Note: the PDK is modified. The flow below ran on ASAP7 with modified .lib files, in which the cells' delays, pin capacitances and power were randomly rescaled. The results are therefore not those of the original ASAP7. The other PDK files (.lef, .gds, wire RC) are unchanged.

==> src/rtl/pc_seq_pkg.sv <==
// Shared types and encodings for the PC fetch sequencer: FSM states, next-PC
// select codes, trap causes and the reset-time instruction word.
package pc_seq_pkg;

  localparam int unsigned XLEN   = 32;
  localparam int unsigned WDOG_W = 8;

  typedef enum logic [1:0] {
    S_RESET = 2'd0,
    S_FETCH = 2'd1,
    S_EXEC  = 2'd2,
    S_TRAP  = 2'd3
  } state_t;

  localparam logic [1:0] PC_SEL_PLUS4 = 2'b00;
  localparam logic [1:0] PC_SEL_JAL   = 2'b01;
  localparam logic [1:0] PC_SEL_JALR  = 2'b10;
  localparam logic [1:0] PC_SEL_RSVD  = 2'b11;

  localparam logic [1:0] CAUSE_NONE     = 2'b00;
  localparam logic [1:0] CAUSE_MISALIGN = 2'b01;
  localparam logic [1:0] CAUSE_TIMEOUT  = 2'b10;

  // addi x0, x0, 0
  localparam logic [XLEN-1:0] NOP_INSTR = 32'h0000_0013;

  function automatic logic is_word_aligned(input logic [XLEN-1:0] addr);
    return addr[1:0] == 2'b00;
  endfunction

endpackage

==> src/rtl/pc_next_calc.sv <==
// Combinational next-PC selection with word-alignment check of the result.
module pc_next_calc
  import pc_seq_pkg::*;
(
  input  logic [XLEN-1:0] pc_i,
  input  logic [1:0]      pc_sel_i,
  input  logic [XLEN-1:0] jal_target_i,
  input  logic [XLEN-1:0] jalr_target_i,
  output logic [XLEN-1:0] next_pc_o,
  output logic            misaligned_o
);

  // Reserved select falls back to sequential PC+4
  always_comb begin
    next_pc_o = pc_i + XLEN'(4);
    case (pc_sel_i)
      PC_SEL_JAL:  next_pc_o = jal_target_i;
      PC_SEL_JALR: next_pc_o = {jalr_target_i[XLEN-1:1], 1'b0};
      default:     next_pc_o = pc_i + XLEN'(4);
    endcase
    misaligned_o = !is_word_aligned(next_pc_o);
  end

endmodule

==> src/rtl/pc_fetch_sequencer.sv <==
// Fetch/execute sequencer: owns the PC, issues instruction fetches with a
// watchdog, latches the instruction for decode and traps on faults.
module pc_fetch_sequencer
  import pc_seq_pkg::*;
#(
  parameter logic [XLEN-1:0] RESET_VECTOR  = 32'h0000_0000,
  parameter int unsigned     FETCH_TIMEOUT = 16
) (
  input  logic            clk_i,
  input  logic            rst_i,
  input  logic [1:0]      pc_sel_i,
  input  logic [XLEN-1:0] jal_target_i,
  input  logic [XLEN-1:0] jalr_target_i,
  input  logic            exec_done_i,
  output logic            imem_req_o,
  output logic [XLEN-1:0] imem_addr_o,
  input  logic            imem_valid_i,
  input  logic [XLEN-1:0] imem_rdata_i,
  output logic [XLEN-1:0] instr_o,
  output logic            instr_valid_o,
  output logic [XLEN-1:0] pc_o,
  output logic            trap_o,
  output logic [1:0]      trap_cause_o
);

  localparam logic [WDOG_W-1:0] WDOG_LAST = WDOG_W'(FETCH_TIMEOUT - 1);

  state_t            state_q, state_d;
  logic [XLEN-1:0]   pc_q, pc_d;
  logic [XLEN-1:0]   instr_q, instr_d;
  logic [WDOG_W-1:0] wdog_q, wdog_d;
  logic [1:0]        cause_q, cause_d;
  logic              imem_req_q, imem_req_d;
  logic              instr_valid_q, instr_valid_d;
  logic              trap_q, trap_d;

  logic [XLEN-1:0]   next_pc;
  logic              next_misaligned;

  pc_next_calc u_next (
    .pc_i          (pc_q),
    .pc_sel_i      (pc_sel_i),
    .jal_target_i  (jal_target_i),
    .jalr_target_i (jalr_target_i),
    .next_pc_o     (next_pc),
    .misaligned_o  (next_misaligned)
  );

  always_ff @(posedge clk_i) begin
    if (rst_i) begin
      state_q       <= S_RESET;
      pc_q          <= RESET_VECTOR;
      instr_q       <= NOP_INSTR;
      wdog_q        <= '0;
      cause_q       <= CAUSE_NONE;
      imem_req_q    <= 1'b0;
      instr_valid_q <= 1'b0;
      trap_q        <= 1'b0;
    end else begin
      state_q       <= state_d;
      pc_q          <= pc_d;
      instr_q       <= instr_d;
      wdog_q        <= wdog_d;
      cause_q       <= cause_d;
      imem_req_q    <= imem_req_d;
      instr_valid_q <= instr_valid_d;
      trap_q        <= trap_d;
    end
  end

  // Next-state logic; registered strobes are derived from the next state
  always_comb begin
    state_d = state_q;
    pc_d    = pc_q;
    instr_d = instr_q;
    wdog_d  = wdog_q;
    cause_d = cause_q;
    case (state_q)
      S_RESET: begin
        wdog_d  = '0;
        state_d = S_FETCH;
      end
      S_FETCH: begin
        // A response on the expiry cycle beats the watchdog
        if (imem_valid_i) begin
          instr_d = imem_rdata_i;
          wdog_d  = '0;
          state_d = S_EXEC;
        end else if (wdog_q == WDOG_LAST) begin
          wdog_d  = '0;
          cause_d = CAUSE_TIMEOUT;
          state_d = S_TRAP;
        end else begin
          wdog_d = wdog_q + WDOG_W'(1);
        end
      end
      S_EXEC: begin
        if (exec_done_i) begin
          if (next_misaligned) begin
            cause_d = CAUSE_MISALIGN;
            state_d = S_TRAP;
          end else begin
            pc_d    = next_pc;
            state_d = S_FETCH;
          end
        end
      end
      S_TRAP: begin
        state_d = S_TRAP;
      end
      default: begin
        state_d = S_RESET;
      end
    endcase
    imem_req_d    = (state_d == S_FETCH);
    instr_valid_d = (state_d == S_EXEC);
    trap_d        = (state_d == S_TRAP);
  end

  assign imem_req_o    = imem_req_q;
  assign imem_addr_o   = pc_q;
  assign instr_o       = instr_q;
  assign instr_valid_o = instr_valid_q;
  assign pc_o          = pc_q;
  assign trap_o        = trap_q;
  assign trap_cause_o  = cause_q;

endmodule

==> config.mk <==
export PLATFORM = asap7
export DESIGN_NAME = pc_fetch_sequencer
export DESIGN_NICKNAME = d
export VERILOG_FILES = /design/src/rtl/pc_seq_pkg.sv /design/src/rtl/pc_next_calc.sv /design/src/rtl/pc_fetch_sequencer.sv
export SDC_FILE = /design/constraint.sdc
export NUM_CORES = 1
export LEC_CHECK = 0
export BUFFER_PORTS_ARGS = -buffer_cell BUFx4_ASAP7_75t_R
export CAP_MARGIN = 20
export CORE_ASPECT_RATIO = 1.25
export CORE_MARGIN = 3
export CORE_UTILIZATION = 39
export CORNER = TC
export CTS_BUF_LIST = BUFx4_ASAP7_75t_R
export DETAILED_ROUTE_END_ITERATION = 16
export MAX_ROUTING_LAYER = M5
export PLACE_DENSITY_LB_ADDON = 0.05
export SLEW_MARGIN = 20
export SYNTH_ARGS = -nofsm -noshare
export SYNTH_HDL_FRONTEND = slang
export SYNTH_HIERARCHICAL = 1
export SYNTH_MINIMUM_KEEP_SIZE = 0
export SYNTH_SLANG_ARGS = --single-unit
export TC_NLDM_LIB_FILES = /design/modified/asap7sc7p5t_AO_RVT_TT_nldm_211120.lib /design/modified/asap7sc7p5t_INVBUF_RVT_TT_nldm_220122.lib /design/modified/asap7sc7p5t_OA_RVT_TT_nldm_211120.lib /design/modified/asap7sc7p5t_SIMPLE_RVT_TT_nldm_211120.lib /design/modified/asap7sc7p5t_SEQ_RVT_TT_nldm_220123.lib
==> constraint.sdc <==
# times in ps, capacitances in fF
create_clock -name clk_i -period 350 [get_ports clk_i]
set_input_delay 35 -clock clk_i [delete_from_list [all_inputs] [get_ports clk_i]]
set_output_delay 35 -clock clk_i [all_outputs]
set_load 0.5 [all_outputs]
==> asap7_excerpts/config.mk <==
# From asap7/config.mk (excerpt)
# A value set with ?= is a default, which the design's own settings replace.
export DONT_USE_CELLS          = *x1p*_ASAP7* *xp*_ASAP7*
export DONT_USE_CELLS          += SDF* ICG*
export IO_PLACER_H             ?= M4
export IO_PLACER_V             ?= M5
export PLACE_DENSITY ?= 0.60
export MIN_ROUTING_LAYER       ?= M2
export MIN_CLK_ROUTING_LAYER   ?= M4
export MAX_ROUTING_LAYER       ?= M7
==> asap7_excerpts/tech.lef <==
# From asap7/lef/asap7_tech_1x_201209.lef (excerpt)
LAYER M1
  TYPE ROUTING ;
  DIRECTION VERTICAL ;
  PITCH 0.036 ;
  WIDTH 0.018 ;
END M1
LAYER M2
  TYPE ROUTING ;
  DIRECTION HORIZONTAL ;
  WIDTH 0.018 ;
  PITCH 0.045 0.036 ;
END M2
LAYER M3
  TYPE ROUTING ;
  DIRECTION VERTICAL ;
  PITCH 0.036 ;
  WIDTH 0.018 ;
END M3
LAYER M4
  TYPE ROUTING ;
  DIRECTION HORIZONTAL ;
  PITCH 0.048 ;
  WIDTH 0.024 ;
END M4
LAYER M5
  TYPE ROUTING ;
  DIRECTION VERTICAL ;
  PITCH 0.048 ;
  WIDTH 0.024 ;
END M5
LAYER M6
  TYPE ROUTING ;
  DIRECTION HORIZONTAL ;
  PITCH 0.064 ;
  WIDTH 0.032 ;
END M6
LAYER M7
  TYPE ROUTING ;
  DIRECTION VERTICAL ;
  PITCH 0.064 ;
  WIDTH 0.032 ;
  TYPE ROUTING ;
  DIRECTION VERTICAL ;
END M7
# From asap7/lef/asap7sc7p5t_28_R_1x_220121a.lef (excerpt)
SITE asap7sc7p5t
  CLASS CORE ;
  SIZE 0.054 BY 0.270 ;
END asap7sc7p5t
==> asap7_excerpts/setRC.tcl <==
# From asap7/setRC.tcl (excerpt)
# kohm/um and fF/um, for estimates until the routed wires are extracted.
set_layer_rc -layer M2 -resistance 4.62311E-02 -capacitance 1.84542E-01
set_layer_rc -layer M3 -resistance 3.63251E-02 -capacitance 1.53955E-01
set_layer_rc -layer M4 -resistance 2.03083E-02 -capacitance 1.89434E-01
set_layer_rc -layer M5 -resistance 1.93005E-02 -capacitance 1.71593E-01
set_layer_rc -layer M6 -resistance 1.18619E-02 -capacitance 1.76146E-01
set_layer_rc -layer M7 -resistance 1.25311E-02 -capacitance 1.47030E-01
set_wire_rc -signal -resistance 3.23151E-02 -capacitance 1.73323E-01
set_wire_rc -clock -resistance 5.13971E-02 -capacitance 1.44549E-01
==> asap7_excerpts/modified/cells.lib <==
/* modified .lib: these are not the original PDK's values */
/* An excerpt, not the whole library; the values are the modified ones that the flow read. It holds,
   for a selection of cell families, the type with the most total area after synthesis (run 1). It
   also covers part of the worst setup path after layout (run 1). Some of that path's arcs have
   their delay table, with only the index points near the path's slews and loads. Where several
   tables fit an arc's edges, the slowest sets its delay; tables that set no delay on this path are
   left out. Further tables are examples, with their first few index points only. Units and nominal
   conditions, the same in each file, are given once. Other cells, attributes and tables are
   omitted. */
/* /design/modified/asap7sc7p5t_AO_RVT_TT_nldm_211120.lib (modified) */
library (asap7sc7p5t_AO_RVT_TT_nldm_211120) {
  delay_model : table_lookup;
  capacitive_load_unit (1,ff);
  leakage_power_unit : "1pW";
  time_unit : "1ps";
  voltage_unit : "1V";
  nom_voltage : 0.7;
  lu_table_template (delay_template_7x7_x1) {
    variable_1 : input_net_transition;
    variable_2 : total_output_net_capacitance;
  }
  cell (AO21x1_ASAP7_75t_R) {
    area : 0.08748;
    leakage_power () {
      value : 87.3598;
    }
    pin (Y) {
      direction : output;
      function : "(A1 * A2) + (B)";
    }
    pin (A1) {
      direction : input;
      capacitance : 0.45038;
      rise_capacitance : 0.45038;
      fall_capacitance : 0.443458;
    }
    pin (A2) {
      direction : input;
      capacitance : 0.461716;
      rise_capacitance : 0.461716;
      fall_capacitance : 0.461384;
    }
    pin (B) {
      direction : input;
      capacitance : 0.462297;
      rise_capacitance : 0.457253;
      fall_capacitance : 0.462297;
    }
  }
  cell (AO22x1_ASAP7_75t_R) {
    area : 0.13122;
    pin (Y) {
      direction : output;
      function : "(A1 * A2) + (B1 * B2)";
      timing () {
        related_pin : "A2";
        timing_sense : positive_unate;
        timing_type : combinational;
        when : "(A1 * !B1 * B2)";
        cell_fall (delay_template_7x7_x1) {
          index_1 ("10, 20");
          index_2 ("0.72, 1.44");
          values ( \
            "32.1579, 36.2456", \
            "35.2906, 39.3717" \
          );
        }
      }
    }
    pin (A1) {
      direction : input;
      capacitance : 0.302362;
      rise_capacitance : 0.302362;
      fall_capacitance : 0.301916;
    }
    pin (A2) {
      direction : input;
      capacitance : 0.330947;
      rise_capacitance : 0.32745;
      fall_capacitance : 0.330947;
    }
    pin (B1) {
      direction : input;
      capacitance : 0.321515;
      rise_capacitance : 0.321515;
      fall_capacitance : 0.317187;
    }
    pin (B2) {
      direction : input;
      capacitance : 0.342988;
      rise_capacitance : 0.342988;
      fall_capacitance : 0.342824;
    }
  }
}
/* /design/modified/asap7sc7p5t_INVBUF_RVT_TT_nldm_220122.lib (modified) */
library (asap7sc7p5t_INVBUF_RVT_TT_nldm_211120) {
  lu_table_template (delay_template_7x7_x1) {
    variable_1 : input_net_transition;
    variable_2 : total_output_net_capacitance;
  }
  cell (BUFx2_ASAP7_75t_R) {
    area : 0.0729;
    leakage_power () {
      value : 102.319;
    }
    pin (Y) {
      direction : output;
      function : "A";
    }
    pin (A) {
      direction : input;
      capacitance : 0.550307;
      rise_capacitance : 0.550307;
      fall_capacitance : 0.550257;
    }
  }
  cell (BUFx6f_ASAP7_75t_R) {
    area : 0.1458;
    pin (Y) {
      direction : output;
      function : "A";
      timing () {
        related_pin : "A";
        timing_sense : positive_unate;
        timing_type : combinational;
        cell_fall (delay_template_7x7_x1) {
          index_1 ("10, 20");
          index_2 ("11.52, 23.04, 46.08");
          values ( \
            "17.7777, 22.8188, 32.4371", \
            "20.435, 25.4641, 35.0684" \
          );
        }
      }
    }
    pin (A) {
      direction : input;
      capacitance : 1.23896;
      rise_capacitance : 1.23774;
      fall_capacitance : 1.23896;
    }
  }
  cell (INVx1_ASAP7_75t_R) {
    area : 0.04374;
    leakage_power () {
      value : 24.5562;
    }
    pin (Y) {
      direction : output;
      function : "!A";
      timing () {
        related_pin : "A";
        timing_sense : negative_unate;
        timing_type : combinational;
        cell_fall (delay_template_7x7_x1) {
          index_1 ("10, 20");
          index_2 ("1.44, 2.88, 5.76");
          values ( \
            "10.1596, 14.8368, 24.1492", \
            "13.3743, 18.4017, 27.697" \
          );
        }
      }
    }
    pin (A) {
      direction : input;
      capacitance : 0.483544;
      rise_capacitance : 0.483544;
      fall_capacitance : 0.483325;
    }
  }
}
/* /design/modified/asap7sc7p5t_OA_RVT_TT_nldm_211120.lib (modified) */
library (asap7sc7p5t_OA_RVT_TT_nldm_211120) {
  lu_table_template (delay_template_7x7_x1) {
    variable_1 : input_net_transition;
    variable_2 : total_output_net_capacitance;
  }
  power_lut_template (power_template_7x7_x1) {
    variable_1 : input_transition_time;
    variable_2 : total_output_net_capacitance;
  }
  cell (OA211x2_ASAP7_75t_R) {
    area : 0.11664;
    leakage_power () {
      value : 107.743;
    }
    pin (Y) {
      direction : output;
      function : "(A1 * B * C) + (A2 * B * C)";
      timing () {
        related_pin : "B";
        timing_sense : positive_unate;
        timing_type : combinational;
        when : "(A1 * !A2 * C)";
        cell_rise (delay_template_7x7_x1) {
          index_1 ("5, 10, 20");
          index_2 ("1.44, 2.88");
          values ( \
            "24.1936, 27.9253", \
            "25.3436, 29.0714", \
            "27.4963, 31.2223" \
          );
        }
      }
      internal_power () {
        related_pin : "C";
        when : "(!A1 * A2 * B)";
        rise_power (power_template_7x7_x1) {
          index_1 ("5, 10, 20");
          index_2 ("1.44, 2.88");
          values ( \
            "0.229888, 0.237439", \
            "0.22748, 0.235202", \
            "0.225766, 0.232895" \
          );
        }
      }
    }
    pin (A1) {
      direction : input;
      capacitance : 0.351426;
      rise_capacitance : 0.347849;
      fall_capacitance : 0.351426;
    }
    pin (A2) {
      direction : input;
      capacitance : 0.372174;
      rise_capacitance : 0.371989;
      fall_capacitance : 0.372174;
    }
    pin (B) {
      direction : input;
      capacitance : 0.283545;
      rise_capacitance : 0.283545;
      fall_capacitance : 0.279035;
    }
    pin (C) {
      direction : input;
      capacitance : 0.291207;
      rise_capacitance : 0.291207;
      fall_capacitance : 0.285016;
    }
  }
}
/* /design/modified/asap7sc7p5t_SIMPLE_RVT_TT_nldm_211120.lib (modified) */
library (asap7sc7p5t_SIMPLE_RVT_TT_nldm_211120) {
  lu_table_template (delay_template_7x7_x1) {
    variable_1 : input_net_transition;
    variable_2 : total_output_net_capacitance;
  }
  power_lut_template (power_template_7x7_x1) {
    variable_1 : input_transition_time;
    variable_2 : total_output_net_capacitance;
  }
  cell (AND2x2_ASAP7_75t_R) {
    area : 0.08748;
    pin (Y) {
      direction : output;
      function : "(A * B)";
      timing () {
        related_pin : "B";
        timing_sense : positive_unate;
        timing_type : combinational;
        cell_fall (delay_template_7x7_x1) {
          index_1 ("20, 40, 80");
          index_2 ("1.44, 2.88");
          values ( \
            "15.5984, 17.5769", \
            "19.7329, 21.78", \
            "25.5562, 27.7372" \
          );
        }
      }
    }
    pin (A) {
      direction : input;
      capacitance : 0.463993;
      rise_capacitance : 0.463993;
      fall_capacitance : 0.451299;
    }
    pin (B) {
      direction : input;
      capacitance : 0.505269;
      rise_capacitance : 0.504984;
      fall_capacitance : 0.505269;
    }
  }
  cell (AND4x1_ASAP7_75t_R) {
    area : 0.10206;
    leakage_power () {
      value : 65.4107;
    }
    pin (Y) {
      direction : output;
      function : "(A * B * C * D)";
    }
    pin (A) {
      direction : input;
      capacitance : 0.570835;
      rise_capacitance : 0.569724;
      fall_capacitance : 0.570835;
    }
    pin (B) {
      direction : input;
      capacitance : 0.53042;
      rise_capacitance : 0.53042;
      fall_capacitance : 0.519522;
    }
    pin (C) {
      direction : input;
      capacitance : 0.527332;
      rise_capacitance : 0.527332;
      fall_capacitance : 0.514646;
    }
    pin (D) {
      direction : input;
      capacitance : 0.545068;
      rise_capacitance : 0.545068;
      fall_capacitance : 0.53261;
    }
  }
  cell (NAND2x1_ASAP7_75t_R) {
    area : 0.08748;
    leakage_power () {
      value : 39.2313;
    }
    pin (Y) {
      direction : output;
      function : "(!A) + (!B)";
      timing () {
        related_pin : "B";
        timing_sense : negative_unate;
        timing_type : combinational;
        cell_rise (delay_template_7x7_x1) {
          index_1 ("20, 40, 80");
          index_2 ("0.72, 1.44");
          values ( \
            "11.5783, 14.5985", \
            "15.465, 19.5857", \
            "21.0128, 26.706" \
          );
        }
      }
      internal_power () {
        related_pin : "B";
        rise_power (power_template_7x7_x1) {
          index_1 ("5, 10, 20");
          index_2 ("0.72, 1.44");
          values ( \
            "0.188078, 0.19556", \
            "0.180679, 0.186541", \
            "0.173359, 0.177819" \
          );
        }
      }
    }
    pin (A) {
      direction : input;
      capacitance : 0.712932;
      rise_capacitance : 0.712932;
      fall_capacitance : 0.686859;
    }
    pin (B) {
      direction : input;
      capacitance : 0.713038;
      rise_capacitance : 0.711967;
      fall_capacitance : 0.713038;
    }
  }
  cell (NOR2x1_ASAP7_75t_R) {
    area : 0.08748;
    leakage_power () {
      value : 45.1345;
    }
    pin (Y) {
      direction : output;
      function : "(!A * !B)";
      timing () {
        related_pin : "A";
        timing_sense : negative_unate;
        timing_type : combinational;
        cell_rise (delay_template_7x7_x1) {
          index_1 ("5, 10");
          index_2 ("0.72, 1.44");
          values ( \
            "8.83134, 11.501", \
            "10.2621, 12.9529" \
          );
        }
      }
    }
    pin (A) {
      direction : input;
      capacitance : 0.730993;
      rise_capacitance : 0.703532;
      fall_capacitance : 0.730993;
    }
    pin (B) {
      direction : input;
      capacitance : 0.742541;
      rise_capacitance : 0.742541;
      fall_capacitance : 0.740738;
    }
  }
  cell (OR2x2_ASAP7_75t_R) {
    area : 0.08748;
    leakage_power () {
      value : 109.636;
    }
    pin (Y) {
      direction : output;
      function : "(A) + (B)";
    }
    pin (A) {
      direction : input;
      capacitance : 0.354702;
      rise_capacitance : 0.346821;
      fall_capacitance : 0.354702;
    }
    pin (B) {
      direction : input;
      capacitance : 0.364535;
      rise_capacitance : 0.364535;
      fall_capacitance : 0.363691;
    }
  }
  cell (OR4x1_ASAP7_75t_R) {
    area : 0.10206;
    pin (Y) {
      direction : output;
      function : "(A) + (B) + (C) + (D)";
      timing () {
        related_pin : "D";
        timing_sense : positive_unate;
        timing_type : combinational;
        cell_fall (delay_template_7x7_x1) {
          index_1 ("10, 20");
          index_2 ("0.72, 1.44");
          values ( \
            "33.1624, 36.7337", \
            "34.8031, 38.3927" \
          );
        }
      }
    }
    pin (A) {
      direction : input;
      capacitance : 0.417322;
      rise_capacitance : 0.417322;
      fall_capacitance : 0.414749;
    }
    pin (B) {
      direction : input;
      capacitance : 0.386298;
      rise_capacitance : 0.378752;
      fall_capacitance : 0.386298;
    }
    pin (C) {
      direction : input;
      capacitance : 0.383444;
      rise_capacitance : 0.37592;
      fall_capacitance : 0.383444;
    }
    pin (D) {
      direction : input;
      capacitance : 0.397062;
      rise_capacitance : 0.388354;
      fall_capacitance : 0.397062;
    }
  }
  cell (XOR2x2_ASAP7_75t_R) {
    area : 0.16038;
    leakage_power () {
      value : 184.257;
    }
    pin (Y) {
      direction : output;
      function : "(A * !B) + (!A * B)";
      timing () {
        related_pin : "A";
        timing_sense : positive_unate;
        timing_type : combinational;
        when : "!B";
        cell_rise (delay_template_7x7_x1) {
          index_1 ("5, 10, 20");
          index_2 ("1.44, 2.88, 5.76");
          values ( \
            "17.9179, 20.9567, 26.1647", \
            "18.8562, 21.893, 27.1009", \
            "20.5961, 23.6186, 28.8084" \
          );
        }
      }
    }
    pin (A) {
      direction : input;
      capacitance : 0.976087;
      rise_capacitance : 0.889496;
      fall_capacitance : 0.976087;
    }
    pin (B) {
      direction : input;
      capacitance : 1.03035;
      rise_capacitance : 1.03035;
      fall_capacitance : 1.0222;
    }
  }
}
/* /design/modified/asap7sc7p5t_SEQ_RVT_TT_nldm_220123.lib (modified) */
library (asap7sc7p5t_SEQ_RVT_TT_nldm_220123) {
  lu_table_template (delay_template_7x7) {
    variable_1 : input_net_transition;
    variable_2 : total_output_net_capacitance;
  }
  power_lut_template (passive_power_template_7x1) {
    variable_1 : input_transition_time;
  }
  cell (DFFHQNx1_ASAP7_75t_R) {
    area : 0.2916;
    leakage_power () {
      value : 192.979;
    }
    pin (QN) {
      direction : output;
      function : "IQN";
      timing () {
        related_pin : "CLK";
        timing_sense : non_unate;
        timing_type : rising_edge;
        cell_rise (delay_template_7x7) {
          index_1 ("10, 20, 40");
          index_2 ("0.72, 1.44");
          values ( \
            "36.4585, 40.1173", \
            "38.9022, 42.562", \
            "42.9528, 46.6143" \
          );
        }
      }
    }
    pin (CLK) {
      direction : input;
      capacitance : 0.356052;
      rise_capacitance : 0.35585;
      fall_capacitance : 0.356052;
      internal_power () {
        when : "(!D * !QN)";
        fall_power (passive_power_template_7x1) {
          index_1 ("5, 10");
          values ( \
            "0.671389, 0.667374" \
          );
        }
      }
    }
    pin (D) {
      direction : input;
      capacitance : 0.419117;
      rise_capacitance : 0.419117;
      fall_capacitance : 0.41678;
    }
    ff (IQN,IQNN) {
      clocked_on : "CLK";
      next_state : "!D";
    }
  }
}
The following results are with the modified .lib, not the original.
# Use of the excerpt's cells after synthesis (run 1)
# cell n area_um2
set synth_cell_usage {}
lappend synth_cell_usage {DFFHQNx1 79 23.036}
lappend synth_cell_usage {OA211x2 70 8.165}
lappend synth_cell_usage {NAND2x1 80 6.998}
lappend synth_cell_usage {BUFx2 90 6.561}
lappend synth_cell_usage {AO21x1 43 3.762}
lappend synth_cell_usage {INVx1 84 3.674}
lappend synth_cell_usage {XOR2x2 16 2.566}
lappend synth_cell_usage {AO22x1 15 1.968}
lappend synth_cell_usage {AND4x1 16 1.633}
lappend synth_cell_usage {AND2x2 16 1.400}
lappend synth_cell_usage {OR2x2 11 0.962}
lappend synth_cell_usage {BUFx6f 6 0.875}
lappend synth_cell_usage {NOR2x1 10 0.875}
lappend synth_cell_usage {OR4x1 6 0.612}
lappend synth_cell_usage {{types not in the excerpt (22)} 137 15.178}
lappend synth_cell_usage {total 679 78.265}

# Worst setup path after layout (run 1), arc by arc
# Extracted parasitics: loads include the wires, and delays are computed at the effective capacitance, not at the whole load.
dict set report layout_path_start {
  path_type {register -> register}
  launch_clock_arrival_ps 45.9
}
# cell arc edges input_wire_delay_ps input_transition_ps fanout output_load_fF arc_delay_ps
set layout_path_arcs {}
lappend layout_path_arcs {DFFHQNx1 {CLK -> QN} {rise -> rise} 0.0 15.6 2 1.26 40.6}
lappend layout_path_arcs {INVx1 {A -> Y} {rise -> fall} 0.0 17.2 4 2.96 17.5}
lappend layout_path_arcs {AND2x2 {B -> Y} {fall -> fall} 0.3 24.0 1 0.59 15.2}
lappend layout_path_arcs {AO21x1 {B -> Y} {fall -> fall} 0.0 4.7 1 0.72 25.7}
lappend layout_path_arcs {AO22x1 {A2 -> Y} {fall -> fall} 0.1 12.1 2 0.79 33.2}
lappend layout_path_arcs {OR2x2 {A -> Y} {fall -> fall} 0.0 14.7 3 2.40 24.5}
lappend layout_path_arcs {OR4x1 {D -> Y} {fall -> fall} 0.5 13.4 1 1.30 36.6}
lappend layout_path_arcs {BUFx6f {A -> Y} {fall -> fall} 0.1 16.4 64 43.82 26.2}
lappend layout_path_arcs {NAND2x1 {B -> Y} {fall -> rise} 15.8 65.8 1 0.41 16.8}
lappend layout_path_arcs {OA211x2 {B -> Y} {rise -> rise} 0.0 17.7 1 0.48 24.5}
dict set report layout_path_end {
  t_arrival_ps 323.7
  required_time_ps 387.4
  setup_slack_ps 63.8
}

The following results are with the modified .lib, not the original.
==> out/metrics.csv, run 1 <==
metric;value;unit
result_of_the_run;finished, final reports clean;
crit_type;reg2reg;
cts-resized-gates;0;
fin_setup_tns;0;ps
yosysTopAreaCellShare;0.294;
slew_hr;0.600;
arrival;324;ps
via_count;5853;
hpwl;1.80;mm
nNetsFinal;859;
final_hold_viol_count;0;
drt-m2-wl;851;um
tritoncts;done;
synth_seq_area_share;0.294;
design.die.area;408;um^2
setup_viol;0;
gp_congestion;0.577;
synthesis.area;78.3;um^2
cts_hold_repair.buffers;0;
yosys_warnings;33;
cp_max_fo;64;
final.fill_count;1072;
area_delta_synth_final;17.9;%
die_x;18.7;um
post_cts_setup_inserts;0;
layout_worst_path_cycle_share;0.818;
chipHeight;21.8;um
root_buffer;BUFx4_ASAP7_75t_R;
timing_worst_slew_pin_value;128;ps
fmax;3490;MHz
postRouteWirelength;2.27;mm
routed_wire_length_per_instance;2.59;um
floorplan.core_area;194;um^2
io-pin-count;203;
timing.critical_path.to_type;flip-flop;
synthCells;679;
fraction_of_registers_with_async_set_or_reset_after_synthesis;0;
dp.cells;860;
hold_path.class;in2reg;
synth.avg_cell_area;0.115;um^2
global_route_wire_length_before_repair;3.29;mm
type_of_origin_of_the_critical_path;flip-flop;
initial_core_util;0.402;
post_drt_via_cell_ratio;6.68;
grtUsageTotal;0.0847;
dominantRegCellSynth;DFFHQNx1_ASAP7_75t_R;
initialDrtViolationCount;137;
final_common_cell;BUFx4_ASAP7_75t_R;
cp_data_required_time;387;ps
std_cell_rows;57;
synth_area_leaders;DFFHQNx1_ASAP7_75t_R (29%), OA211x2_ASAP7_75t_R (10%), NAND2x1_ASAP7_75t_R (8.9%);
power_leakage;67.9;nW
rsz_0062_raised_after_global_routing;no;
cts_max_level;3;
insertion_delay;48;ps
synth-seq-cells;79;
buffer_ports.inserted;201;
power_per_cell_area;6950;mW/mm^2
slew_violations;0;
clk_path_buf_depth;2;
m3_length;968;um
fin_skew;3.62;ps
clk_transition_reported_paths;17;ps
timing.max_cap.violations;0;
drtPass1Iterations;4;
global_route.overflow_total;0;
largest_net_degree_at_the_start_of_global_routing;66;
first_global_vias;5465;
diodes;0;
peakVddDrop;2.02;mV
highest_count_cells_in_the_layout_ignoring_fill_and_taps;BUFx4_ASAP7_75t_R (211), INVx1_ASAP7_75t_R (85), NAND2x1_ASAP7_75t_R (80);
wire_length_on_m4;267;um
ant_nets;0;
layoutNonFillerInstCount;876;
synth.lib_cells_used.distinct;36;
synthDominantAreaCellType;DFFHQNx1_ASAP7_75t_R;
finalWorstPathRequiredPeriod;286;ps
mappedNetlistNets;781;
cts_inserted_buffers;9;
drive_above_1_share;0.474;
drc_errors;0;
tritoncts_num_sinks;79;
[registers in the layout, summed over array words and instances, names as in the netlist]
register,flops
imem_addr_o,32
instr_o,32
wdog_q,8
state_q,2
trap_cause_o,2
imem_req_o,1
instr_valid_o,1
trap_o,1
[path summary, 6_finish.rpt]
check,startpoint,endpoint,slack (ps),depth (start not counted)
worst min register to register,wdog_q[6]$_SDFFE_PP0P_,wdog_q[6]$_SDFFE_PP0P_,49,2
worst max register to register,imem_addr_o[0]$_SDFFE_PP0P_,imem_addr_o[3]$_SDFFE_PP0P_,64,9
worst min-delay path,rst_i,wdog_q[0]$_SDFFE_PP0P_,8,2
worst max-delay path,imem_addr_o[0]$_SDFFE_PP0P_,imem_addr_o[3]$_SDFFE_PP0P_,64,9
[report_power, final]
group,total (mW),switching (mW),internal (mW)
logic,0.152,0.0472,0.105
clock network,0.149,0.0814,0.0677
registers,0.341,0.00697,0.334
total,0.641,0.136,0.506
[Yosys cell counts (11+ instances only)]
| cell type | n |
|---|---|
| DFFHQNx1_ASAP7_75t_R | 79 |
| BUFx2_ASAP7_75t_R | 90 |
| XOR2x2_ASAP7_75t_R | 16 |
| OR2x2_ASAP7_75t_R | 11 |
| AND2x2_ASAP7_75t_R | 16 |
| INVx1_ASAP7_75t_R | 84 |
| NAND2x1_ASAP7_75t_R | 80 |
| AND3x1_ASAP7_75t_R | 18 |
| AO21x1_ASAP7_75t_R | 43 |
| AND4x1_ASAP7_75t_R | 16 |
| OA211x2_ASAP7_75t_R | 70 |
| BUFx3_ASAP7_75t_R | 37 |
| AO22x1_ASAP7_75t_R | 15 |
[routing by layer]
layer,global-route usage,vias to the layer above,part of all wire
M1,-,2347,-
M2,0.131,3034,0.38
M3,0.118,359,0.43
M4,0.0397,113,0.12
M5,0.0327,0,0.079
M6,-,0,0
M7,-,-,0
[critical path: stages, from the launching register on]
cell	delay, ps
DFFHQNx1_ASAP7_75t_R	41
INVx1_ASAP7_75t_R	17
AND2x2_ASAP7_75t_R	15
AO21x1_ASAP7_75t_R	26
AO22x1_ASAP7_75t_R	33
OR2x2_ASAP7_75t_R	25
OR4x1_ASAP7_75t_R	37
BUFx6f_ASAP7_75t_R	26
NAND2x1_ASAP7_75t_R	17
OA211x2_ASAP7_75t_R	25
[cell families (layout without fill, tap and decap cells)]
logic type / after synthesis / in the layout / synth area share
xor+xnor: 25 / 25 / 0.0514
simple gates: 188 / 188 / 0.224
compound gates: 162 / 162 / 0.230
flops: 79 / 79 / 0.294
buf+inv: 225 / 308 / 0.200
[through the flow]
step | instance area [um^2] | power [mW] | hold WS [ps] | worst slack [ps] | util
3_3_place_gp | 90.8 | 0.503 | 47.6 | 54.5 | 0.467
6_report | 92.3 | 0.641 | 8.10 | 63.8 | 0.475
5_1_grt | 92.3 | 0.661 | 6.11 | 55.0 | 0.475
3_5_place_dp | 90.8 | 0.504 | 48.0 | 54.5 | 0.467
4_1_cts | 92.3 | 0.647 | 6.78 | 70.2 | 0.475
2_1_floorplan | 78.3 | 0.456 | 46.4 | 64.3 | -
[area by class of cell]
class | instances | area [um^2] | share of cell area
clock inverters | 6 | 0.437 | 0.00474
flip-flops and latches | 79 | 23.0 | 0.250
clock buffers | 10 | 1.02 | 0.0111
repair buffers | 207 | 21.2 | 0.229
inverters | 85 | 3.73 | 0.0404
well taps | 114 | 3.32 | 0.0360
multi-input cells | 375 | 39.6 | 0.429
Power figures use the tool's default switching activity.
==> inputs of run 2 (changes only) <==
--- a/config.mk
+++ b/config.mk
@@ -5,6 +5,7 @@
 export SDC_FILE = /design/constraint.sdc
 export NUM_CORES = 1
 export LEC_CHECK = 0
+export ABC_AREA = 1
 export BUFFER_PORTS_ARGS = -buffer_cell BUFx4_ASAP7_75t_R
 export CAP_MARGIN = 20
 export CORE_ASPECT_RATIO = 1.25
==> constraint.sdc (replaced) <==
# times in ps, capacitances in fF
create_clock -name clk_i -period 245 [get_ports clk_i]
set_input_delay 24.5 -clock clk_i [delete_from_list [all_inputs] [get_ports clk_i]]
set_output_delay 24.5 -clock clk_i [all_outputs]
set_load 0.5 [all_outputs]
The following results are with the modified .lib, not the original.
==> run 2 against run 1 <==
Net effect:
- area after synthesis increased by 7.3%
- fmax increased by 28%
- clock power increased by 60%
- clock-buffer cell count decreased by 1
- critical path type unchanged
- highest routed layer unchanged
==> out/metrics.csv, run 2 <==
metric;value;unit;change
result_of_the_run;finished, final reports clean;;unchanged
highest_count_cells_in_the_layout_ignoring_fill_and_taps;BUFx4_ASAP7_75t_R (210), INVx1_ASAP7_75t_R (134), NAND2x1_ASAP7_75t_R (99);;was BUFx4_ASAP7_75t_R (211), INVx1_ASAP7_75t_R (85), NAND2x1_ASAP7_75t_R (80)
worst_path_largest_cell_delay;36;ps;was 41 ps
slew_violations;0;;unchanged
grtUsageTotal;0.0904;;was 0.0847
timing.max_cap.violations;0;;unchanged
cpMaxStageDelayCell;DFFHQNx1_ASAP7_75t_R;;unchanged
diodes;0;;unchanged
layout_worst_path_cycle_share;0.914;;was 0.818
final_util;0.501;;was 0.475
type_of_origin_of_the_critical_path;flip-flop;;unchanged
drt-m2-wl;871;um;was 851 um
mappedNetlistNets;882;;was 781
rsz_0062_raised_after_global_routing;no;;unchanged
m3_length;1.19;mm;was 968 um
power_per_cell_area;9420;mW/mm^2;was 6950 mW/mm^2
clk_transition_reported_paths;22;ps;was 17 ps
drc_errors;0;;unchanged
peakVddDrop;2.88;mV;was 2.02 mV
power;0.982;mW;was 0.641 mW
synth.lib_cells_used.distinct;33;;was 36
postRouteWirelength;2.50;mm;was 2.27 mm
root_buffer;BUFx4_ASAP7_75t_R;;unchanged
postLayoutCellArea;104;um^2;was 92.3 um^2
arrival;262;ps;was 324 ps
design.die.area;428;um^2;was 408 um^2
drive_above_1_share;0.467;;was 0.474
first_global_vias;6421;;was 5465
regToRegStartpoint;imem_addr_o[14]$_SDFFE_PP0P_;;was imem_addr_o[0]$_SDFFE_PP0P_
post_cts_setup_inserts;0;;unchanged
placed_cell_area;99.7;um^2;was 90.8 um^2
timing.critical_path.to_type;flip-flop;;unchanged
fmax;4470;MHz;was 3490 MHz
ant_nets;0;;unchanged
synthesis.area;84.0;um^2;was 78.3 um^2
synth-adder-area-share;0;;unchanged
share_of_synthesized_cell_area_in_and_or_nand_and_nor_gates;0.263;;was 0.224
via_count;6479;;was 5853
crit_type;reg2reg;;unchanged
cts_inserted_buffers;9;;unchanged
cp_data_required_time;283;ps;was 387 ps
area_delta_synth_final;24.2;%;was 17.9%
synth_seq_area_share;0.274;;was 0.294
std_cell_rows;59;;was 57
largest_net_degree_at_the_start_of_global_routing;65;;was 66
whs;11.6;ps;was 8.10 ps
floorplan.core_area;208;um^2;was 194 um^2
post_drt_via_cell_ratio;6.21;;was 6.68
synth.top_cells.by_count;INVx1_ASAP7_75t_R (134), NAND2x1_ASAP7_75t_R (99), BUFx2_ASAP7_75t_R (87);;was BUFx2_ASAP7_75t_R (90), INVx1_ASAP7_75t_R (84), NAND2x1_ASAP7_75t_R (80)
final_common_cell;BUFx4_ASAP7_75t_R;;unchanged
synthCells;780;;was 679
die_x;19.1;um;was 18.7 um
cpLargestDelayFamily;simple AND/OR/NAND/NOR gates;;unchanged
initialDrtViolationCount;98;;was 137
tritoncts_num_sinks;79;;unchanged
nNetsFinal;1023;;was 859
final_hold_viol_count;0;;unchanged
worst_setup_startpoint;imem_addr_o[14]$_SDFFE_PP0P_;;was imem_addr_o[0]$_SDFFE_PP0P_
cts_max_level;3;;unchanged
synthDominantAreaCellType;DFFHQNx1_ASAP7_75t_R;;unchanged
insertion_delay;47;ps;was 48 ps
yosysTopAreaCellShare;0.274;;was 0.294
ff2ff_setup_slack;21;ps;was 64 ps
gp_congestion;0.588;;was 0.577
initial_core_util;0.403;;was 0.402
global_route_wire_length_before_repair;3.70;mm;was 3.29 mm
global_route.overflow_total;0;;unchanged
clk_path_buf_depth;2;;unchanged
fin_skew;2.91;ps;was 3.62 ps
wire_length_on_m4;277;um;was 267 um
routed_wire_length_per_instance;2.39;um;was 2.59 um
synth-seq-cells;79;;unchanged
post-synth-top-count-cell;INVx1_ASAP7_75t_R;;was BUFx2_ASAP7_75t_R
hold_path.class;in2reg;;unchanged
synth-xor-area-share;0.0287;;was 0.0514
chipHeight;22.4;um;was 21.8 um
fin_setup_tns;0;ps;unchanged
io-pin-count;203;;unchanged
worstPathCellList;INVx1 -> NAND2x1 -> NOR2x1 -> AND2x2 -> AND3x1 -> XNOR2x2 -> OAI21x1 -> INVx1 -> NAND2x1 -> OA211x2;;was INVx1 -> AND2x2 -> AO21x1 -> AO22x1 -> OR2x2 -> OR4x1 -> BUFx6f -> NAND2x1 -> OA211x2
yosys_warnings;33;;unchanged
fraction_of_registers_with_async_set_or_reset_after_synthesis;0;;unchanged
hpwl;2.07;mm;was 1.80 mm
power_leakage;77.1;nW;was 67.9 nW
hold_path_startpoint;imem_rdata_i[25];;was rst_i
synth-compound-area-share;0.233;;was 0.230
cp_max_fo;6;;was 64
dominantRegCellSynth;DFFHQNx1_ASAP7_75t_R;;unchanged
finalWorstPathRequiredPeriod;224;ps;was 286 ps
synth.avg_cell_area;0.108;um^2;was 0.115 um^2
cp_num_buf_inv;2;;unchanged
tritoncts;done;;unchanged
synth_area_leaders;DFFHQNx1_ASAP7_75t_R (27%), NAND2x1_ASAP7_75t_R (10%), BUFx2_ASAP7_75t_R (7.6%);;was DFFHQNx1_ASAP7_75t_R (29%), OA211x2_ASAP7_75t_R (10%), NAND2x1_ASAP7_75t_R (8.9%)
drtPass1Iterations;4;;unchanged
buffer_ports.inserted;201;;unchanged
timing_worst_slew_pin_value;101;ps;was 128 ps
synth_comb_area_leader;simple AND/OR/NAND/NOR gates;;was compound AO/OA/AOI/OAI gates
setup_viol;0;;unchanged
slew_hr;0.683;;was 0.600
[run 2: cell count changes in the layout (fill, tap and decap cells not counted), moves of 23 or more]
cell	change
INVx1_ASAP7_75t_R	+49
OA21x2_ASAP7_75t_R	+48
OA211x2_ASAP7_75t_R	-37
AND3x1_ASAP7_75t_R	+34
BUFx2_ASAP7_75t_R	+29
AO21x1_ASAP7_75t_R	-27
OAI21x1_ASAP7_75t_R	+27
NOR2x1_ASAP7_75t_R	+23
[run 2: where the power goes]
group	switching, mW	internal, mW
logic	0.0902	0.169
clock network	0.139	0.0992
registers	0.00629	0.479
[run 2: final cells by class]
type | instances | area, um^2
inverters | 141 | 6.31
fillers | 1147 | 104
well taps | 118 | 3.44
clock inverters | 7 | 1.60
clock buffers | 9 | 0.919
flip-flops and latches | 79 | 23.0
multi-input cells | 434 | 44.0
repair buffers | 256 | 25.0
[run 2: kinds of logic (layout without fill, tap and decap cells)]
logic type,count (synthesis),after routing
buf+inv,267,413
simple gates,240,240
compound gates,179,179
flops,79,79
xor+xnor,15,15
[run 2: timing repair]
action,in CTS,in global routing
hold endpoints to repair,22,7
hold buffers,22,7
gates resized for setup,0,0
[run 2: routing by layer]
metal | part of all wire | global-route usage | vias up
M3 | 0.47 | 0.143 | 337
M7 | 0 | - | -
M2 | 0.35 | 0.126 | 3383
M4 | 0.11 | 0.0409 | 111
M5 | 0.065 | 0.0290 | 0
M1 | - | - | 2648
M6 | 0 | - | 0
[run 2: final timing paths]
path | cells after the start | to
setup reg to reg | 10 | imem_addr_o[19]$_SDFFE_PP0P_
hold reg to reg | 2 | trap_cause_o[0]$_SDFFE_PP0P_
hold / removal | 3 | instr_o[25]$_SDFFE_PP0P_
setup / recovery | 10 | imem_addr_o[19]$_SDFFE_PP0P_
[run 2: metrics by stage]
step           std cells  setup WS (ps)
6_report            1044           21.2
2_1_floorplan        780           31.3
3_3_place_gp         999           9.57
3_5_place_dp         999           5.90
4_1_cts             1037           22.5
5_1_grt             1044           11.4
[run 2: worst reg2reg max path, stage by stage (launching register included)]
cell and delay, ps:
DFFHQNx1_ASAP7_75t_R 36, INVx1_ASAP7_75t_R 26, NAND2x1_ASAP7_75t_R 18, NOR2x1_ASAP7_75t_R 19, AND2x2_ASAP7_75t_R 18, AND3x1_ASAP7_75t_R 17
XNOR2x2_ASAP7_75t_R 28, OAI21x1_ASAP7_75t_R 9, INVx1_ASAP7_75t_R 10, NAND2x1_ASAP7_75t_R 10, OA211x2_ASAP7_75t_R 24
==> inputs of run 3 (changes only) <==
--- a/config.mk
+++ b/config.mk
@@ -16,6 +16,7 @@
 export DETAILED_ROUTE_END_ITERATION = 16
 export MAX_ROUTING_LAYER = M5
 export PLACE_DENSITY_LB_ADDON = 0.05
+export RECOVER_POWER = 100
 export SLEW_MARGIN = 20
 export SYNTH_ARGS = -nofsm -noshare
 export SYNTH_HDL_FRONTEND = slang
The following results are with the modified .lib, not the original.
==> run 3 against run 2 <==
Net effect:
- clock skew up 0.073 ps
- non-clock buffer count unchanged
- clock power about the same
- register-to-register slack worse by 3 ps
- wire length up 0.12%
- total power down 0.11%
- setup slack worse by 3.2 ps
- clock-buffer cell count unchanged
- highest routed layer unchanged
==> out/metrics.csv, run 3 (same netlist as run 2, synthesis figures left out) <==
metric;value;unit;change
via_count;6479;;unchanged
setup_viol;0;;unchanged
layout_worst_path_cycle_share;0.927;;was 0.914
hold_path.class;in2reg;;unchanged
postLayoutCellArea;104;um^2;about the same
routed_wire_length_per_instance;2.39;um;about the same
global_route_wire_length_before_repair;3.70;mm;unchanged
floorplan.core_area;208;um^2;unchanged
initial_core_util;0.403;;unchanged
timing.max_cap.violations;0;;unchanged
timing_worst_slew_pin_value;101;ps;about the same
drc_errors;0;;unchanged
slew_violations;0;;unchanged
ant_nets;0;;unchanged
type_of_origin_of_the_critical_path;flip-flop;;unchanged
peakVddDrop;2.88;mV;about the same
arrival;271;ps;was 262 ps
fmax;4400;MHz;was 4470 MHz
cts-resized-gates;0;;unchanged
fin_setup_tns;0;ps;unchanged
post_drt_via_cell_ratio;6.21;;unchanged
rsz_0062_raised_after_global_routing;no;;unchanged
io-pin-count;203;;unchanged
area_delta_synth_final;23.8;%;was 24.2%
crit_type;reg2reg;;unchanged
cp_max_fo;6;;unchanged
power_per_cell_area;9440;mW/mm^2;was 9420 mW/mm^2
power_leakage;76.1;nW;was 77.1 nW
largest_net_degree_at_the_start_of_global_routing;65;;unchanged
cp_data_required_time;289;ps;was 283 ps
final.fill_count;1150;;was 1147
final_common_cell;BUFx4_ASAP7_75t_R;;unchanged
clk_path_buf_depth;2;;unchanged
multiInputGateArea;44.0;um^2;about the same
cts_inserted_buffers;9;;unchanged
buffer_ports.inserted;201;;unchanged
final_hold_viol_count;0;;unchanged
design.die.area;428;um^2;unchanged
die_x;19.1;um;unchanged
drtPass1Iterations;4;;unchanged
cts_max_level;3;;unchanged
result_of_the_run;finished, final reports clean;;unchanged
layout.area.seq;23.0;um^2;unchanged
root_buffer;BUFx4_ASAP7_75t_R;;unchanged
tritoncts_num_sinks;79;;unchanged
std_cell_rows;59;;unchanged
diodes;0;;unchanged
tritoncts;done;;unchanged
postRouteWirelength;2.50;mm;about the same
hpwl;2.07;mm;unchanged
clk_transition_reported_paths;22;ps;about the same
highest_count_cells_in_the_layout_ignoring_fill_and_taps;BUFx4_ASAP7_75t_R (210), INVx1_ASAP7_75t_R (134), NAND2x1_ASAP7_75t_R (99);;unchanged
placed_cell_area;99.7;um^2;unchanged
timing.critical_path.to_type;flip-flop;;unchanged
initialDrtViolationCount;100;;was 98
chipHeight;22.4;um;unchanged
first_global_vias;6421;;unchanged
drive_above_1_share;0.467;;unchanged
finalWorstPathRequiredPeriod;227;ps;was 224 ps
global_route.overflow_total;0;;unchanged
gp_congestion;0.588;;unchanged
fin_skew;2.98;ps;was 2.91 ps
nNetsFinal;1023;;unchanged
slew_hr;0.683;;about the same
insertion_delay;47;ps;about the same
grtUsageTotal;0.0904;;unchanged
run 3: through the flow:
| step | util | total power, mW | hold WS, ps | cells | setup slack, ps |
|---|---|---|---|---|---|
| 2_1_floorplan | - | 0.669 | 36.5 | 780 | 31.3 |
| 3_3_place_gp | 0.479 | 0.754 | 44.0 | 999 | 9.57 |
| 3_5_place_dp | 0.479 | 0.756 | 45.1 | 999 | 5.90 |
| 4_1_cts | 0.499 | 0.989 | 0.164 | 1037 | 22.5 |
| 5_1_grt | 0.500 | 1.01 | 8.87 | 1044 | 9.90 |
| 6_report | 0.500 | 0.981 | 11.6 | 1044 | 18.0 |
run 3: final timing paths:
kind                                                     end                         start  depth (start not counted)  slack (ps)
worst max-delay path            imem_addr_o[14]$_SDFFE_PP0P_   imem_addr_o[5]$_SDFFE_PP0P_                         10          18
worst min-delay path                instr_o[25]$_SDFFE_PP0P_              imem_rdata_i[25]                          3          12
worst min register to register  trap_cause_o[0]$_SDFFE_PP0P_  trap_cause_o[0]$_SDFFE_PP0P_                          2          45
worst max register to register  imem_addr_o[14]$_SDFFE_PP0P_   imem_addr_o[5]$_SDFFE_PP0P_                         10          18
run 3: report_power, final:
group / switching [mW] / internal (mW) / total (mW)
clock network: 0.139 / 0.0992 / 0.238
logic: 0.0903 / 0.168 / 0.258
registers: 0.00629 / 0.479 / 0.485
run 3: area by class of cell:
| type | count | area share |
|---|---|---|
| Multi-Input combinational cell | 434 | 0.423 |
| Timing Repair Buffer | 256 | 0.238 |
| Clock buffer | 9 | 0.00883 |
| Inverter | 141 | 0.0607 |
| Clock inverter | 7 | 0.0154 |
| Sequential cell | 79 | 0.222 |
| Tap cell | 118 | 0.0331 |
run 3: timing repair:
| action | in CTS | in global routing |
|---|---|---|
| hold buffers | 22 | 7 |
| hold endpoints to repair | 22 | 7 |
| setup buffers | 0 | 0 |
run 3: metal layers:
layer	routed length [um]	up-vias	global-route usage
M4	275	111	0.0409
M2	875	3390	0.126
M5	163	0	0.0290
M6	0	0	-
M7	0	-	-
M3	1190	330	0.143
M1	-	2648	-
run 3: critical path, cell delays in order, from the launching register on:
cell,delay [ps]
DFFHQNx1_ASAP7_75t_R,36
INVx1_ASAP7_75t_R,24
AND2x2_ASAP7_75t_R,20
AND2x2_ASAP7_75t_R,16
AND2x2_ASAP7_75t_R,21
NAND2x1_ASAP7_75t_R,19
XOR2x2_ASAP7_75t_R,30
OAI21x1_ASAP7_75t_R,8
INVx1_ASAP7_75t_R,10
NAND2x1_ASAP7_75t_R,7
OA211x2_ASAP7_75t_R,32
